## config.mk

```make
export PLATFORM = asap7
export DESIGN_NAME = cmov_regfile
export DESIGN_NICKNAME = d
export VERILOG_FILES = /design/src/rtl/mini_risc_pkg.sv /design/src/rtl/cmov_wb_gate.sv /design/src/rtl/cmov_regfile.sv
export SDC_FILE = /design/constraint.sdc
export NUM_CORES = 2
export LEC_CHECK = 0
export BUFFER_PORTS_ARGS = -buffer_cell BUFx4_ASAP7_75t_R
export CORE_ASPECT_RATIO = 1.4
export CORE_MARGIN = 1.5
export CORE_UTILIZATION = 65
export CORNER = BC
export DETAILED_ROUTE_END_ITERATION = 7
export PLACE_DENSITY = 0.82
export SYNTH_ARGS = -nofsm -noshare
export SYNTH_HDL_FRONTEND = slang
export SYNTH_HIERARCHICAL = 1
export SYNTH_MINIMUM_KEEP_SIZE = 0
export SYNTH_SLANG_ARGS = --single-unit
```

## constraint.sdc

```tcl
# times in ps, capacitances in fF
create_clock -name clk -period 530 [get_ports clk]
set_input_delay 0 -clock clk [delete_from_list [all_inputs] [get_ports clk]]
set_output_delay 0 -clock clk [all_outputs]
set_load 5 [all_outputs]
```

## src/rtl/mini_risc_pkg.sv

```systemverilog
// ----------------------------------------------------------------------------
// mini_risc_pkg
//   Constants shared by the Mini RISC register file and the move/conditional-
//   move comparator.
//   Contents:
//     OP_MOVE, OP_CMOV  move-class opcodes
//     REG_ADDR_W        register index width
//     DATA_W            datapath width
//     wb_class_e        write-back class of an opcode
//     wb_class()        opcode -> write-back class decode
// ----------------------------------------------------------------------------
package mini_risc_pkg;

    localparam logic [5:0] OP_MOVE    = 6'b110000;
    localparam logic [5:0] OP_CMOV    = 6'b110001;
    localparam int         REG_ADDR_W = 5;
    localparam int         DATA_W     = 32;

    typedef enum logic [1:0] {
        WB_NORMAL = 2'd0,
        WB_MOVE   = 2'd1,
        WB_CMOV   = 2'd2
    } wb_class_e;

    function automatic wb_class_e wb_class(input logic [5:0] op);
        wb_class_e c;
        c = WB_NORMAL;
        if (op == OP_MOVE) c = WB_MOVE;
        if (op == OP_CMOV) c = WB_CMOV;
        return c;
    endfunction

endpackage

```

## src/rtl/cmov_wb_gate.sv

```systemverilog
// ----------------------------------------------------------------------------
// cmov_wb_gate
//   Combinational write-back gate: decodes the move class of the current
//   opcode, decides whether the write actually lands, and flags a CMOV write
//   that was blocked by the comparator.
//   Ports:
//     rst           in   synchronous reset (blocks all commits while high)
//     opcode        in   current instruction opcode
//     reg_write     in   write-back request from main control
//     wr_addr       in   destination register index
//     cmov          in   comparator result, 1 = move permitted
//     wr_commit     out  write lands this cycle
//     suppress_evt  out  a CMOV write was blocked this cycle
// ----------------------------------------------------------------------------
module cmov_wb_gate
    import mini_risc_pkg::*;
#(
    parameter int ADDR_W = REG_ADDR_W
) (
    input  logic              rst,
    input  logic [5:0]        opcode,
    input  logic              reg_write,
    input  logic [ADDR_W-1:0] wr_addr,
    input  logic              cmov,
    output logic              wr_commit,
    output logic              suppress_evt
);

    wb_class_e cls;
    logic      move_class;

    always_comb begin
        cls          = wb_class(opcode);
        move_class   = (cls == WB_MOVE) || (cls == WB_CMOV);
        wr_commit    = reg_write && (wr_addr != '0) && (!move_class || cmov) && !rst;
        // Only CMOV counts; a blocked MOVE is a comparator fault, not a policy event.
        // The destination index plays no part in counting.
        suppress_evt = reg_write && (cls == WB_CMOV) && !cmov && !rst;
    end

endmodule

```

## src/rtl/cmov_regfile.sv

```systemverilog
// ----------------------------------------------------------------------------
// cmov_regfile
//   General-purpose register file for the single-cycle Mini RISC core.
//   Two combinational read ports, one write port gated by the CMOV
//   comparator, and a saturating count of suppressed CMOV writes.
//   R0 reads as zero and ignores writes.
//   Configuration macro: REGFILE_BYPASS_EN
//     defined   : a read of the register being written returns wr_data in
//                 the same cycle (write-through)
//     undefined : the read returns the stored value; new data shows next cycle
//   Ports:
//     clk           in   core clock, posedge
//     rst           in   synchronous active-high reset
//     rs_addr       in   read port A index
//     rt_addr       in   read port B index
//     rs_data       out  read port A data
//     rt_data       out  read port B data
//     opcode        in   current instruction opcode
//     reg_write     in   write-back request
//     wr_addr       in   destination index
//     wr_data       in   write-back value
//     cmov          in   comparator result, 1 = move permitted
//     wr_commit     out  this cycle's write lands (combinational)
//     suppress_cnt  out  saturating count of blocked CMOV writes
// ----------------------------------------------------------------------------
module cmov_regfile #(
    parameter int DATA_W = mini_risc_pkg::DATA_W,
    parameter int NREGS  = 32,
    parameter int ADDR_W = mini_risc_pkg::REG_ADDR_W,
    parameter int CNT_W  = 16
) (
    input  logic              clk,
    input  logic              rst,
    input  logic [ADDR_W-1:0] rs_addr,
    input  logic [ADDR_W-1:0] rt_addr,
    output logic [DATA_W-1:0] rs_data,
    output logic [DATA_W-1:0] rt_data,
    input  logic [5:0]        opcode,
    input  logic              reg_write,
    input  logic [ADDR_W-1:0] wr_addr,
    input  logic [DATA_W-1:0] wr_data,
    input  logic              cmov,
    output logic              wr_commit,
    output logic [CNT_W-1:0]  suppress_cnt
);

    logic [DATA_W-1:0] regs [NREGS];
    logic              suppress_evt;

    cmov_wb_gate #(
        .ADDR_W (ADDR_W)
    ) u_wb_gate (
        .rst          (rst),
        .opcode       (opcode),
        .reg_write    (reg_write),
        .wr_addr      (wr_addr),
        .cmov         (cmov),
        .wr_commit    (wr_commit),
        .suppress_evt (suppress_evt)
    );

    // wr_commit is never set for index 0, so regs[0] is only ever cleared;
    // the read path forces zero regardless.
    always_ff @(posedge clk) begin
        if (rst) begin
            regs <= '{default: '0};
        end else if (wr_commit) begin
            regs[wr_addr] <= wr_data;
        end
    end

    always_ff @(posedge clk) begin
        if (rst) begin
            suppress_cnt <= '0;
        end else if (suppress_evt && (suppress_cnt != '1)) begin
            suppress_cnt <= suppress_cnt + 1'b1;
        end
    end

    function automatic logic [DATA_W-1:0] read_port(input logic [ADDR_W-1:0] addr);
        logic [DATA_W-1:0] v;
        v = regs[addr];
`ifdef REGFILE_BYPASS_EN
        if (wr_commit && (addr == wr_addr)) v = wr_data;
`endif
        if (rst || (addr == '0)) v = '0;
        return v;
    endfunction

    always_comb begin
        rs_data = read_port(rs_addr);
        rt_data = read_port(rt_addr);
    end

endmodule
```

Yosys cells after proc, flatten, opt, wreduce, memory -nomap -nowiden
Index checks and enable logic that the tools add are counted.
Storage, ports and cells
  flip-flop bits (word level): 1040
  bits in latches: 0
  RAM bits: 0
  ROM bits: 0
  input port bits: 57
  output and inout bits: 81
  memories: 0
Operators by class
  add/sub/neg operators: 1
  multipliers: 0
  div/mod/pow operators: 0
  order comparisons: 4
  equal/unequal tests: 5
  shift operators: 0
  multiplexer cells: 13
  bitwise operators: 3
  reduce and logical (&&, ||, !) cells: 18
Operators by type and width (count)
  bitwise mux 1024 bit: 1
  binary-select mux 32 bit (select 5 bit): 2
  2-to-1 mux 32 bit: 7
  demux 32 bit (select 5 bit): 1
  >= comparator 6 bit, second input constant: 3
  NOT 5 -> 6 bit: 3
  adder 16 x 1 -> 16 bit, second input constant: 1
  != test 16 bit, second input constant: 1
  equality test 6 bit, second input constant: 2
  zero test 5 bit: 2
  logical AND 1 bit: 8
  < comparator 6 x 1 -> 1 bit, second input constant: 1
  nonzero test 5 bit: 1
  logical OR 1 bit: 4
  zero test 1 bit: 3
  equality test 2 x 1 -> 1 bit, second input constant: 1
  equality test 2 bit, second input constant: 1
  2-to-1 mux 2 bit: 1
  2-to-1 mux 1 bit: 1

Logic depth before layout (Yosys ltp)
  depth in word-level cells: 9
  depth in mapped cells: 10
  depth with buffers taken out: 8

Hierarchy
The synthesis kept the hierarchy.
By module, submodules not included
  cmov_regfile: times used 1, cells each 7580, area each 904.747 um^2, sequential area each 303.264 um^2
  cmov_wb_gate: times used 1, cells each 7, area each 0.729 um^2, sequential area each 0.000 um^2

Worst setup path after synthesis
No wires, ideal clock.
  path kind: input to register
  start: input opcode[4]
  end: register regs[931] in the netlist's numbering
  arrival time: 216.1 ps
  path slack: 298.7 ps
  cell stages on the path: 10
  cells stage by stage: NAND2x1 > OR5x1 > AND4x2 > INVx1 > OR3x1 > OR4x1 > BUFx2 > BUFx2 > NAND2x1 > OA211x2
Between the ends
  longest elaborated chain between the ends: 9
RTL lines
  start: declaration: line cmov_regfile.sv:38  | input logic [5:0] opcode,
  equality test 6 bit: line mini_risc_pkg.sv:28  | if (op == OP_MOVE) c = WB_MOVE;
  2-to-1 mux 1 bit: line mini_risc_pkg.sv:28
  2-to-1 mux 2 bit (*): line mini_risc_pkg.sv:29  | if (op == OP_CMOV) c = WB_CMOV;
  equality test 2 x 1 -> 1 bit or equality test 2 bit (tied branches): line cmov_wb_gate.sv:34  | move_class = (cls == WB_MOVE) || (cls == WB_CMOV);
  logical OR 1 bit (*): line cmov_wb_gate.sv:34
  zero test 1 bit (*): line cmov_wb_gate.sv:35  | wr_commit = reg_write && (wr_addr != '0) && (!move_class || cmov) && !rst;
  logical OR 1 bit (*): line cmov_wb_gate.sv:35
  logical AND 1 bit (*) (2 in a row): line cmov_wb_gate.sv:35
  named net wr_commit: line cmov_regfile.sv:43  | output logic wr_commit,
  end signal: indexed assignment: line cmov_regfile.sv:68  | regs[wr_addr] <= wr_data;
  end: declaration: line cmov_regfile.sv:47  | logic [DATA_W-1:0] regs [NREGS];
The timed path passes the listed nets; every way through them passes the cells marked *.
A chain may end at the register's enable or synchronous reset.

Worst setup path after layout
  start: input rs_addr[0]
  end: output rs_data[21]
Between the ends
  longest elaborated chain between the ends: 5
RTL lines
  start: declaration: line cmov_regfile.sv:34  | input logic [ADDR_W-1:0] rs_addr,
  NOT 5 -> 6 bit (not written as such): line cmov_regfile.sv:82  | v = regs[addr];
  binary-select mux 32 bit (select 5 bit): line cmov_regfile.sv:82
  2-to-1 mux 32 bit (not written as such) (2 in a row): line cmov_regfile.sv:82
  2-to-1 mux 32 bit (*): line cmov_regfile.sv:86  | if (rst || (addr == '0)) v = '0;
  end: declaration: line cmov_regfile.sv:36  | output logic [DATA_W-1:0] rs_data,
Every way passes the cells marked *; elsewhere a longest branch is shown, timed or not. The select of a mux whose other input is x is not followed.

==> reports/metrics.cfg <==
[outcome]
status=finished, final reports clean

[logic_synthesis]
synth_warnings=33
netlist_area_um2=905
ys_seq_elements=1040
ys_seq_area_share_pct=33.5
yosys.area.top_type=DFFHQNx1
postSynthAreaPerCell_um2=0.119
yosys-top-cells-area=DFFHQNx1 (33%), OA211x2 (22%), NAND2x1 (13%)
yosysTopAreaCellShare_pct=33.5
ys_types=32
synthCells=7587
async_flop_share_pct=0
syn_nets=7644
synth_flop_cell=DFFHQNx1

[power_and_ir_drop]
swShare_pct=25.2
seqPwrFrac_pct=45.7
p_clk_share_pct=40.2
p_int_mw=4.91
leakage_nw=645
powerDensity_mw_per_mm2=7160
combinationalPowerShare_pct=14.0
netSwitchingPower_mw=1.65
ir_drop_uv=5740

[critical_path]
critical_path.max_fanout=101
reg2reg_slack_ps=313
path_cells=BUFx12, BUFx24, BUFx6f, OA211x2, AO21x1, OR4x1, OA211x2, BUFx4
setup.worst_path.start_class=input pin
crit_type=input pin to output port
path_common_cell=OA211x2
arrival_ps=389
critPathCaptureType=output port
cp_num_buf_inv=4
crit_family=buffers and inverters
r2r-start=suppress_cnt[12]$_SDFFE_PP0P_
cpMaxStageDelayCell=OA211x2
reg2reg_to=suppress_cnt[3]$_SDFFE_PP0P_
worstPathRequired_ps=530
cpPeakStageDelay_ps=60
ff2ff_path_depth=6

[detailed_routing]
m4_length_um=4870
first_pass_iters=5
dr_wl_m3_um=13400
drc_errors=0
drt-initial-drc-count=2407
via_per_inst=9.84
vias=74600
drt-total-wl_um=26800
m2Wirelength_um=7450
ant_nets=0
wl_per_cell_um=3.54

[clocking]
cts-root-buf=BUFx16f
cts_sinks=1040
cts_buffers=51
htreeDepth=2
postCtsSetupBuffers=0
tritoncts=built
cts_resized=0
path_clk_slew_ps=15
clk_latency_ps=80
cts_hold_buffers=107
cts_buffer_depth=3

[finish]
stdcell_count=7578
syn2layout_area_growth_pct=1.37
final_common_cell=OA211x2
mostFrequentLayoutCells=OA211x2 (1719), NAND2x1 (1365), DFFHQNx1 (1040), AO21x1 (772), INVx1 (637)
nNetsFinal=7194
drive_above_1_share_pct=37.0
seq_area_um2=303
multi_input_area_um2=509
antenna_cells=0
nFillCells=7073

[placed_design]
placedCellCount=7381
portBuffers=137
gp_congestion=0.612
hpwl_um=14900
pre_cts_ws_ps=168

[floorplan]
ios=138
initial_utilization_pct=65.4
coreArea_mm2=0.00139
dieArea_mm2=0.00163
dieWidth_um=34.5
fp-row-count=163
die_h_um=47.2

[min_path]
whs_endpoint=regs[866]$_SDFFE_PP0P_
worstHoldPathType=input pin to flop
whs_path_depth=4
hp-start=wr_data[2]

[global_routing]
gr-total-overflow=0
grt_pass1_wl_um=38100
grt_pass1_vias=63100
grt_max_degree=213
grt.total_usage_pct=18.8

[timing]
setup_viol=0
slew_viol_final=0
worst_slew_pin_slew_ps=311
timing.slew.headroom_pct=2.72
rsz0062_at_grt=false
finalCritPeriodShare_pct=73.4
skew_ps=5.86
setup_slack_ps=141
setup_tns_ps=0
fmax_mhz=2570
period_minus_slack_ps=389
hold_violations=0

[job]
cap_viol_max_count=0

per-layer routing:
metal | GRT usage (%) | share of wire [%] | up-vias
M4 | 6.08 | 18 | 907
M1 | - | - | 25800
M6 | 0.189 | 0.21 | 21
M5 | 4.06 | 3.6 | 75
M2 | 40.5 | 28 | 40000
M3 | 40.2 | 50 | 7832
M7 | 0.312 | 0.19 | -
tightest hold or removal path: stages:
cell     delay [ps]
BUFx2            11
BUFx4            17
BUFx2            32
OA211x2          31
logic make-up after synthesis:
group | share of synthesized area [%]
AO/OA/AOI/OAI | 35.9
AND/OR/NAND/NOR | 20.1
buffers and inverters | 10.4
flip-flops | 33.5
XOR/XNOR | 0.159
stage by stage:
stage	cell area [um^2]	util, %	hold WS, ps	power (mW)
2_1_floorplan	905	-	11.1	3.83
3_3_place_gp	880	63.5	18.5	3.97
3_5_place_dp	880	63.5	18.2	3.98
4_1_cts	916	66.1	0.115	6.52
5_1_grt	918	66.2	2.51	6.63
6_report	918	66.2	3.74	6.57
flip-flops by register name, summed over array words and instances, names as in the netlist:
name	count
regs	1024
suppress_cnt	16
cell usage after synthesis (2+ instances only):
library cell,instances
AO21x1,772
OR5x1,4
NOR3x1,3
AO221x1,83
INVx2,2
NAND2x2,4
AO222x2,13
OA211x2,1719
BUFx6f,5
NOR2x1,261
OA21x2,313
AND2x2,49
NAND2x1,1370
AO22x2,10
DFFHQNx1,1040
AND4x1,34
OR2x2,44
BUFx4f,4
BUFx3,89
XNOR2x2,9
AND3x1,71
INVx1,641
BUFx2,782
AO22x1,22
OR4x1,105
AOI211x1,33
OR3x1,100
power by group through the flow:
| stage | combinational [mW] | sequential, mW | clock [mW] |
|---|---|---|---|
| after floorplan | 0.723 | 3.11 | 0 |
| after global placement | 0.861 | 3.11 | 0 |
| after detailed placement | 0.866 | 3.11 | 0 |
| after CTS | 0.885 | 3.01 | 2.62 |
| after global routing | 0.932 | 3.00 | 2.70 |
| final | 0.920 | 3.00 | 2.64 |
final cells by class:
type                            instances  area share (%)
Clock inverter                         12           0.164
Multi-Input combinational cell       5024            55.4
Clock buffer                           74            2.96
Timing Repair Buffer                  377            4.04
Sequential cell                      1040            33.0
Tap cell                              408            1.30
Inverter                              643            3.08
how the worst max path moves through the flow:
stage / start / end / slack (ps) / depth (start not counted)
5_1_grt: rt_addr[2] / rt_data[31] / 154 / 8
4_1_cts: rs_addr[2] / rs_data[14] / 170 / 8
6_report: rs_addr[0] / rs_data[21] / 141 / 8
3_5_place_dp: wr_addr[4] / regs[193]$_SDFFE_PP0P_ / 168 / 8
3_3_place_gp: wr_addr[4] / regs[193]$_SDFFE_PP0P_ / 170 / 7
2_1_floorplan: opcode[4] / regs[931]$_SDFFE_PP0P_ / 299 / 10
No activity file was read; power rests on OpenSTA's default activity.
